### config.mk
export PLATFORM = asap7
export DESIGN_NAME = dcm_clken_gen
export DESIGN_NICKNAME = d
export VERILOG_FILES = /design/src/rtl/dcm_clken_pkg.sv /design/src/rtl/dcm_clken_chan.sv /design/src/rtl/dcm_clken_gen.sv
export SDC_FILE = /design/constraint.sdc
export NUM_CORES = 1
export LEC_CHECK = 0
export ABC_AREA = 1
export ABC_CLOCK_PERIOD_IN_PS = 270
export BUFFER_PORTS_ARGS = -buffer_cell BUFx4_ASAP7_75t_R
export CAP_MARGIN = 20
export CORE_MARGIN = 2
export CORE_UTILIZATION = 45
export CORNER = WC
export CTS_BUF_LIST = BUFx8_ASAP7_75t_R
export DETAILED_ROUTE_END_ITERATION = 16
export PLACE_DENSITY = 0.69
export RECOVER_POWER = 100
export SYNTH_ARGS = -nofsm -noshare
export SYNTH_HDL_FRONTEND = slang
export SYNTH_SLANG_ARGS = --single-unit
### constraint.sdc
# times in ps, capacitances in fF
create_clock -name CLKIN -period 270 [get_ports CLKIN]
set_clock_uncertainty 10 [all_clocks]
set_input_delay 40.5 -clock CLKIN [delete_from_list [all_inputs] [get_ports CLKIN]]
set_output_delay 40.5 -clock CLKIN [all_outputs]
set_load 2 [all_outputs]
### src/rtl/dcm_clken_pkg.sv
// rtl/dcm_clken_pkg.sv - phase-shift FSM states, STATUS bit map and divide extraction for dcm_clken_gen
package dcm_clken_pkg;

    localparam int MAX_CH    = 16;
    localparam int MAX_DIV_W = 32;
    localparam int DIV_VEC_W = MAX_CH * MAX_DIV_W;

    typedef logic [1:0] ps_state_t;

    localparam ps_state_t PS_IDLE = 2'd0;
    localparam ps_state_t PS_PEND = 2'd1;
    localparam ps_state_t PS_DONE = 2'd2;

    localparam int STAT_BUSY = 0;
    localparam int STAT_IGN  = 1;
    localparam int STAT_BAD  = 2;

    // Divide value of channel ch from the packed vector; a zero divide means divide-by-one.
    function automatic int unsigned ch_divide(input logic [DIV_VEC_W-1:0] div_vec,
                                              input int ch, input int div_w);
        logic [DIV_VEC_W-1:0] shifted;
        logic [MAX_DIV_W-1:0] mask;
        int unsigned          d;
        shifted = div_vec >> (ch * div_w);
        mask    = MAX_DIV_W'((64'd1 << div_w) - 64'd1);
        d       = shifted[MAX_DIV_W-1:0] & mask;
        return (d == 0) ? 1 : d;
    endfunction

endpackage

### src/rtl/dcm_clken_chan.sv
// rtl/dcm_clken_chan.sv - one divided channel: phase counter, CLKEN/CLKDV decode and shift apply
module dcm_clken_chan #(
    parameter int          DIV_W = 8,
    parameter int unsigned DIV   = 1
) (
    input  logic clk_i,
    input  logic rst_i,
    input  logic locked_i,
    input  logic delay_i,
    input  logic advance_i,
    output logic clken_o,
    output logic clkdv_o,
    output logic hit_o
);

    localparam int unsigned      D      = (DIV == 0) ? 1 : DIV;
    localparam logic [DIV_W-1:0] R_LAST = DIV_W'(D - 1);
    localparam logic [DIV_W-1:0] R_ADV  = (D >= 2) ? DIV_W'(D - 2) : '0;
    localparam logic [DIV_W-1:0] R_HALF = DIV_W'(D / 2);

    logic [DIV_W-1:0] r_q;
    logic [DIV_W-1:0] r_d;
    logic             hit;

    // Delay stretches the period by holding the last phase; advance shortens it by skipping it.
    always_comb begin
        r_d = '0;
        hit = 1'b0;
        if (locked_i) begin
            if (D == 1) begin
                hit = delay_i | advance_i;
            end else if (delay_i && (r_q == R_LAST)) begin
                r_d = r_q;
                hit = 1'b1;
            end else if (advance_i && (r_q == R_ADV)) begin
                r_d = '0;
                hit = 1'b1;
            end else if (r_q == R_LAST) begin
                r_d = '0;
            end else begin
                r_d = r_q + 1'b1;
            end
        end
    end

    always_ff @(posedge clk_i) begin
        if (rst_i) begin
            r_q <= '0;
        end else begin
            r_q <= r_d;
        end
    end

    assign clken_o = locked_i & (r_q == '0);
    assign clkdv_o = locked_i & ((D == 1) ? 1'b1 : (r_q < R_HALF));
    assign hit_o   = hit;

endmodule

### src/rtl/dcm_clken_gen.sv
// rtl/dcm_clken_gen.sv - N-channel clock-enable generator with lock sequencing; phase shift built when DCM_CLKEN_PS_EN is defined
module dcm_clken_gen
    import dcm_clken_pkg::*;
#(
    parameter int                       NUM_CH      = 4,
    parameter int                       DIV_W       = 8,
    parameter logic [NUM_CH*DIV_W-1:0]  CH_DIVIDE   = {8'd8, 8'd4, 8'd2, 8'd1},
    parameter int                       LOCK_CYCLES = 16,
    parameter int                       SEL_W       = (NUM_CH > 1) ? $clog2(NUM_CH) : 1
) (
    input  logic              CLKIN,
    input  logic              RST,
    input  logic              PSEN,
    input  logic              PSINCDEC,
    input  logic [SEL_W-1:0]  PSSEL,
    output logic              PSDONE,
    output logic              LOCKED,
    output logic [NUM_CH-1:0] CLKEN,
    output logic [NUM_CH-1:0] CLKDV,
    output logic [7:0]        STATUS
);

    localparam int            LCW       = (LOCK_CYCLES > 1) ? $clog2(LOCK_CYCLES) : 1;
    localparam logic [LCW-1:0] LOCK_LAST = LCW'(LOCK_CYCLES - 1);

    logic [LCW-1:0] lock_cnt_q;
    logic [LCW-1:0] lock_cnt_d;
    logic           locked_q;
    logic           locked_d;

    always_comb begin
        lock_cnt_d = lock_cnt_q;
        locked_d   = locked_q;
        if (!locked_q) begin
            if (lock_cnt_q == LOCK_LAST) begin
                locked_d = 1'b1;
            end else begin
                lock_cnt_d = lock_cnt_q + 1'b1;
            end
        end
    end

    always_ff @(posedge CLKIN) begin
        if (RST) begin
            lock_cnt_q <= '0;
            locked_q   <= 1'b0;
        end else begin
            lock_cnt_q <= lock_cnt_d;
            locked_q   <= locked_d;
        end
    end

    assign LOCKED = locked_q;

    logic [NUM_CH-1:0] delay_v;
    logic [NUM_CH-1:0] advance_v;
    logic [NUM_CH-1:0] hit_v;

    for (genvar i = 0; i < NUM_CH; i++) begin : g_ch
        dcm_clken_chan #(
            .DIV_W (DIV_W),
            .DIV   (ch_divide(DIV_VEC_W'(CH_DIVIDE), i, DIV_W))
        ) u_chan (
            .clk_i     (CLKIN),
            .rst_i     (RST),
            .locked_i  (locked_q),
            .delay_i   (delay_v[i]),
            .advance_i (advance_v[i]),
            .clken_o   (CLKEN[i]),
            .clkdv_o   (CLKDV[i]),
            .hit_o     (hit_v[i])
        );
    end

`ifdef DCM_CLKEN_PS_EN
    ps_state_t        ps_state_q;
    ps_state_t        ps_state_d;
    logic [SEL_W-1:0] sel_q;
    logic [SEL_W-1:0] sel_d;
    logic             dir_q;
    logic             dir_d;
    logic             ign_q;
    logic             ign_d;
    logic             bad_q;
    logic             bad_d;
    logic             sel_hit;
    logic             sel_ok;

    assign sel_ok = (int'(PSSEL) < NUM_CH);

    always_comb begin
        sel_hit   = 1'b0;
        delay_v   = '0;
        advance_v = '0;
        for (int i = 0; i < NUM_CH; i++) begin
            if (sel_q == SEL_W'(i)) begin
                sel_hit      = hit_v[i];
                delay_v[i]   = (ps_state_q == PS_PEND) && dir_q;
                advance_v[i] = (ps_state_q == PS_PEND) && !dir_q;
            end
        end
    end

    always_comb begin
        ps_state_d = ps_state_q;
        sel_d      = sel_q;
        dir_d      = dir_q;
        ign_d      = ign_q;
        bad_d      = bad_q;
        case (ps_state_q)
            PS_IDLE: begin
                if (PSEN && locked_q) begin
                    if (sel_ok) begin
                        sel_d      = PSSEL;
                        dir_d      = PSINCDEC;
                        ps_state_d = PS_PEND;
                    end else begin
                        bad_d = 1'b1;
                    end
                end
            end
            PS_PEND: begin
                if (PSEN) begin
                    ign_d = 1'b1;
                end
                if (sel_hit) begin
                    ps_state_d = PS_DONE;
                end
            end
            PS_DONE: begin
                if (PSEN) begin
                    ign_d = 1'b1;
                end
                ps_state_d = PS_IDLE;
            end
            default: ps_state_d = PS_IDLE;
        endcase
    end

    always_ff @(posedge CLKIN) begin
        if (RST) begin
            ps_state_q <= PS_IDLE;
            sel_q      <= '0;
            dir_q      <= 1'b0;
            ign_q      <= 1'b0;
            bad_q      <= 1'b0;
        end else begin
            ps_state_q <= ps_state_d;
            sel_q      <= sel_d;
            dir_q      <= dir_d;
            ign_q      <= ign_d;
            bad_q      <= bad_d;
        end
    end

    assign PSDONE = (ps_state_q == PS_DONE);

    always_comb begin
        STATUS            = '0;
        STATUS[STAT_BUSY] = (ps_state_q == PS_PEND);
        STATUS[STAT_IGN]  = ign_q;
        STATUS[STAT_BAD]  = bad_q;
    end
`else
    logic unused_ps;

    assign delay_v   = '0;
    assign advance_v = '0;
    assign PSDONE    = 1'b0;
    assign STATUS    = '0;
    assign unused_ps = ^{PSEN, PSINCDEC, PSSEL, hit_v, PS_IDLE, PS_PEND, PS_DONE,
                         STAT_BUSY, STAT_IGN, STAT_BAD};
`endif

endmodule

==> metrics.md, run 1 <==
| Metric | Value |
|---|---|
| Tightest Pin Transition | `137 ps` |
| Total core area | `51.2 µm²` |
| Buffers on Ports | `10` |
| Row count | `26` |
| Reg clk slew, reported paths | `21 ps` |
| Number of global-route vias before repair | `1593` |
| CTS tree | `done` |
| Yosys reg bits | `29` |
| GRT Util Overall | `4.17%` |
| Largest net degree at the start of global routing | `11` |
| TritonCTS Buffers | `5` |
| First-pass GRT wire length | `691 µm` |
| Die X | `11.4 µm` |
| Final instance area | `31.8 µm²` |
| Setup Total Neg Slack | `-1603 ps` |
| Ratio of cells with drive above 1 in the final layout | `43.4%` |
| Antenna diodes | `0` |
| Xor-xnor portion of the synthesized cell area | `5.88%` |
| Post-synthesis compound-gate area fraction | `14.5%` |
| Clk root buf | `BUFx8` |
| Utilization after layout | `62.2%` |
| Placed insts | `286` |
| Library cells used by synthesis | `24` |
| Io pins | `24` |
| Nets | `254` |
| Crit start category | `flip-flop` |
| DRT Pass-1 Iters | `3` |
| RSZ-0062 raised after global routing | `yes` |
| Worst skew pair latency | `66 ps` |
| Clock Sinks | `29` |
| Post-synthesis simple-gate area fraction | `34.7%` |
| Initial DRC count | `22` |
| Die Y | `11.4 µm` |
| Pwr Density | `6560 nW/µm²` |
| Syn Area/Cell | `0.125 µm²` |
| Switch Pwr | `0.0438 mW` |
| CTS max path bufs | `2` |
| Max-slew headroom | `57.2%` |
| Final hold violation count | `0` |
| Period utilization | `132%` |
| # setup viols final | `35` |
| # H-tree levels | `2` |
| Hold WC Path Type | `in2reg` |
| Post-synthesis instance total | `197` |
| DR WL/cell | `1.37 µm` |
| Status | `finished, violations left` |
| RD Place Congestion | `0.549` |
| Sequential Power Share | `48.8%` |
| Leakage power | `451 nW` |
| # DRC | `0` |
| Failing checks | `negative setup slack` |
| Grt ovf | `0` |
| Logic pwr share | `2.8%` |
| Sequential area share after synthesis | `34.4%` |
| Hold_ws | `29.0 ps` |
| Post-DP Area | `29.0 µm²` |
| Total die area | `130 µm²` |
| # fillers | `267` |
| Vias | `1544` |
| Fin. max-slew vios | `0` |
| Yosys warning count | `1` |
| Area growth, synth to finish | `29.7%` |
| Largest family of logic cells by synthesized area | `simple AND/OR/NAND/NOR gates` |
| Max-Cap Viols | `0` |
| Post-CTS Hold Fix Bufs | `0` |
| Max Freq | `2.81 GHz` |
| Final Non-Filler Cells | `301` |
| Syn Std Cell Area | `24.6 µm²` |
| Hpwl dp | `335 µm` |
| Crit. End Element | `output pin` |
| Arrival time worst endpoint | `305 ps` |
| CP Data Required Time | `220 ps` |
| Clk pwr share | `48.4%` |
| Initial core utilization | `48.0%` |
| Crit Path Category | `reg2out` |
| Crit path time final | `355 ps` |
| Peak supply drop | `2.30 mV` |
| Final worst slack | `-85.4 ps` |
| Post-synthesis adder-cell area fraction | `0%` |
| Worst-path maximum fanout | `3` |
| Vias per cell | `5.13` |
| Post-Route WL | `413 µm` |
| Int Power | `0.165 mW` |
| Switching part of the total | `21.0%` |
| Antenna-violating nets left | `0` |
## sequential cells by signal (all words and copies together) (netlist names)
signal and cells:
lock_cnt_q 4, g_ch.u_chan.r_q 24, LOCKED 1
## routing by layer
metal / wire (µm) / vias to the layer above / track usage [%] / share of wire (%)
M3: 215 / 50 / 8.98 / 52
M4: 32 / 15 / 2.12 / 7.7
M2: 154 / 792 / 7.89 / 37
M5: 11 / 0 / 1.17 / 2.7
M6: 0 / 0 / 0 / 0
M7: 0 / - / 0 / 0
M1: - / 687 / - / -
## cell type report
| cell class | instances | area [µm²] | area share [%] |
|---|---|---|---|
| clock inverters | 2 | 0.160 | 0.504 |
| tie cells | 9 | 0.394 | 1.24 |
| well taps | 52 | 1.52 | 4.76 |
| inverters | 27 | 1.21 | 3.80 |
| multi-input cells | 122 | 14.1 | 44.3 |
| flip-flops and latches | 29 | 8.46 | 26.6 |
| repair buffers | 54 | 4.94 | 15.5 |
| clock buffers | 6 | 1.05 | 3.30 |
## kinds of logic (layout without fill, tap and decap cells)
group	Yosys count	after routing
AOI/OAI and AO/OA	29	29
xor gates and xnor gates	9	9
buffers and inverters	45	89
DFF	29	29
other	1	9
and+or+nand+nor	84	84
## power by group through the flow
stage          Clock [mW]  Sequential, mW  Combinational [mW]
2_1_floorplan           0           0.105             0.00635
3_3_place_gp            0           0.105             0.00558
3_5_place_dp            0           0.105             0.00571
4_1_cts             0.103           0.102             0.00575
5_1_grt             0.106           0.102             0.00635
6_report            0.101           0.102             0.00590
## per-stage QoR
step / setup slack (ps) / total power, mW
2_1_floorplan: -42.1 / 0.112
3_3_place_gp: -18.1 / 0.111
3_5_place_dp: -25.9 / 0.111
4_1_cts: -88.8 / 0.210
5_1_grt: -98.4 / 0.214
6_report: -85.4 / 0.209
## final timing paths
path / from / to / slack (ps) / cells after the start
setup / recovery: LOCKED / CLKEN[2] / -85 / 4
hold / removal: RST / lock_cnt_q[3] / 29 / 3
setup reg to reg: LOCKED / g_ch[3].u_chan.r_q[6] / -46 / 5
hold reg to reg: lock_cnt_q[3] / lock_cnt_q[3] / 74 / 1
## placed cells by master (no fill, tap or decap)
cell / count
XOR2x2: 5
OA21x2: 1
BUFx4: 4
AND2x2: 17
AO31x2: 1
BUFx8: 6
DFFHQNx1: 29
INVx5: 1
XNOR2x2: 4
AOI21x1: 13
NOR2x2: 8
OAI21x1: 11
BUFx2: 33
BUFx3: 6
AOI211x1: 2
NOR3x1: 3
AO21x1: 1
NAND2x1: 11
AND2x4: 1
AND3x1: 5
AND3x4: 1
NAND2x2: 4
INVx2: 3
INVx1: 25
TIELOx1: 9
OR2x2: 2
BUFx6f: 11
NOR2x1: 23
NAND3x1: 9
## critical path, stage by stage, from the launching register on
cell and delay, ps:
DFFHQNx1 97, INVx2 26, AND3x1 44, AND3x1 44, BUFx6f 28
## Yosys cell counts
library cell | number | share of area (%)
AO21x1 | 1 | 0.36
OAI21x1 | 11 | 5.2
NAND2x2 | 1 | 0.59
DFFHQNx1 | 29 | 34
INVx1 | 26 | 4.6
NOR3x1 | 3 | 2.0
OR2x2 | 2 | 0.71
BUFx3 | 1 | 0.36
OA21x2 | 1 | 0.42
NOR2x1 | 28 | 10
AOI21x1 | 13 | 6.2
XNOR2x2 | 4 | 2.6
AO31x2 | 1 | 0.95
AOI211x1 | 2 | 1.4
TIELOx1 | 1 | 0.18
NAND2x1 | 14 | 5.0
XOR2x2 | 5 | 3.3
BUFx2 | 17 | 5.0
NAND3x1 | 9 | 5.9
NOR2x2 | 3 | 1.8
AND3x1 | 6 | 2.1
INVx2 | 1 | 0.24
AND2x4 | 1 | 0.59
AND2x2 | 17 | 6.1
## timing repair
item / 4_1_cts / 5_1_grt
resized for setup: 24 / 7
setup buffers: 4 / 3
pin swaps: 15 / 11
endpoints found under the setup margin: 35 / 38
No activity file was read; power rests on OpenSTA's default activity.
==> inputs of run 2 (changes only) <==
Settings changed: MAX_ROUTING_LAYER set to M5.
==> metrics.md, run 2 (synthesis results as in run 1) <==
| Metric | Value |
|---|---|
| Status | `finished, violations left` |
| Failing checks | `negative setup slack` |
| Vias | `1592` |
| RD Place Congestion | `0.585` |
| Hold path start | `RST` |
| Total die area | `130 µm²` |
| Arrival time worst endpoint | `302 ps` |
| Max-Cap Viols | `0` |
| Leakage power | `476 nW` |
| Crit Path Category | `reg2out` |
| Worst-path maximum fanout | `3` |
| Ratio of cells with drive above 1 in the final layout | `48.2%` |
| Initial core utilization | `48.0%` |
| M4 WL | `29 µm` |
| Die Y | `11.4 µm` |
| # fillers | `266` |
| Crit path time final | `353 ps` |
| GRT Util Overall | `5.48%` |
| Period utilization | `131%` |
| Tightest Pin Transition | `146 ps` |
| Top reg by flops | `g_ch.u_chan.r_q` |
| Flop2flop setup slack | `-25 ps` |
| Row count | `26` |
| Fin. max-slew vios | `0` |
| CP Data Required Time | `220 ps` |
| Final hold violation count | `0` |
| Post-CTS Hold Fix Bufs | `0` |
| Reg2reg path depth | `5` |
| RSZ-0062 raised after global routing | `yes` |
| CTS tree | `done` |
| First-pass GRT wire length | `711 µm` |
| Reg clk slew, reported paths | `20 ps` |
| RR Endpoint | `g_ch[1].u_chan.r_q[4]` |
| Most frequent cells in the layout | `34 x BUFx2, 29 x DFFHQNx1, 25 x INVx1, 17 x AND2x2, 17 x NOR2x1` |
| DRT Pass-1 Iters | `4` |
| Worst r2r src | `g_ch[1].u_chan.r_q[7]` |
| Pwr Density | `6180 nW/µm²` |
| M2 WL | `154 µm` |
| Crit. End Element | `output pin` |
| Buffers on Ports | `10` |
| Max Used Layer | `M5` |
| Worst skew pair latency | `65 ps` |
| DR WL/cell | `1.35 µm` |
| Largest net degree at the start of global routing | `10` |
| Area growth, synth to finish | `34.6%` |
| Final Non-Filler Cells | `309` |
| Antenna diodes | `0` |
| Initial DRC count | `17` |
| Antenna-violating nets left | `0` |
| # setup viols final | `35` |
| Grt ovf | `0` |
| Nets | `262` |
| Worst hold stages | `3` |
| Max Freq | `2.83 GHz` |
| Hold WC Path Type | `in2reg` |
| Final worst slack | `-82.8 ps` |
| Peak supply drop | `2.47 mV` |
| Clk root buf | `BUFx8` |
| Commonest non-fill, non-tap cell in the layout | `BUFx2` |
| Post-Route WL | `418 µm` |
| Largest register FFs | `24` |
| # H-tree levels | `2` |
| Placed insts | `286` |
| Max-slew headroom | `54.4%` |
| Vias per cell | `5.15` |
| Utilization after layout | `64.6%` |
| Io pins | `24` |
| Hpwl dp | `332 µm` |
| Total core area | `51.2 µm²` |
| CTS max path bufs | `2` |
| # DRC | `0` |
| Die X | `11.4 µm` |
| Wire length on M3 | `222 µm` |
| Number of global-route vias before repair | `1743` |
| Clock Sinks | `29` |
| TritonCTS Buffers | `5` |
| Hold endpoint | `g_ch[3].u_chan.r_q[2]` |
| Crit start category | `flip-flop` |
run 2: area by class of cell:
type | instances | area (µm²) | area share [%]
Tap cell | 52 | 1.52 | 4.59
Sequential cell | 29 | 8.46 | 25.6
Timing Repair Buffer | 62 | 5.63 | 17.0
Tie cell | 9 | 0.394 | 1.19
Multi-Input combinational cell | 122 | 14.7 | 44.3
Inverter | 27 | 1.24 | 3.75
Clock inverter | 2 | 0.117 | 0.353
Clock buffer | 6 | 1.05 | 3.18
run 2: how the worst max path moves through the flow:
stage                                     start                    end  slack, ps  cells past startpoint
after global routing                     LOCKED               CLKEN[2]        -94                      4
after global placement                   LOCKED  g_ch[1].u_chan.r_q[5]        -18                      4
after detailed placement  g_ch[3].u_chan.r_q[0]  g_ch[3].u_chan.r_q[6]        -30                      4
final                                    LOCKED               CLKEN[2]        -83                      4
after floorplan                          LOCKED               CLKEN[3]        -42                      4
after CTS                                LOCKED               CLKEN[3]        -86                      4
run 2: critical path: stages (launching register included):
cell and delay [ps]:
DFFHQNx1 97, INVx2 26, AND3x1 43, AND3x1 43, BUFx6f 28
run 2: stage by stage:
step | instance area [µm²] | setup slack, ps | TNS (ps) | total power [mW] | hold WS, ps
final | 33.1 | -82.8 | -1058 | 0.204 | 25.8
after global routing | 33.1 | -94.4 | -1436 | 0.210 | 25.7
after CTS | 32.3 | -85.6 | -1006 | 0.205 | 25.6
after detailed placement | 29.0 | -29.8 | -647 | 0.111 | 74.0
after global placement | 29.0 | -18.1 | -459 | 0.111 | 71.6
after floorplan | 25.0 | -42.1 | -576 | 0.112 | 57.1
run 2: repair_timing:
action | 4_1_cts | 5_1_grt
resized for setup | 33 | 10
pin swaps | 16 | 21
setup buffers | 13 | 3
endpoints found under the setup margin | 37 | 38
run 2: power by group:
part | internal (mW) | switching, mW | total, mW
clock | 0.0605 | 0.0359 | 0.0964
combinational | 0.00197 | 0.00358 | 0.00593
sequential | 0.101 | 0.000517 | 0.102
total | 0.164 | 0.0400 | 0.204
run 2: metal layers:
metal  GRT usage (%)  vias to the layer above
M1                 -                      702
M2              8.09                      839
M3              9.08                       39
M4              2.12                       12
M5              1.04                        0
M6                 -                        0
M7                 -                        -
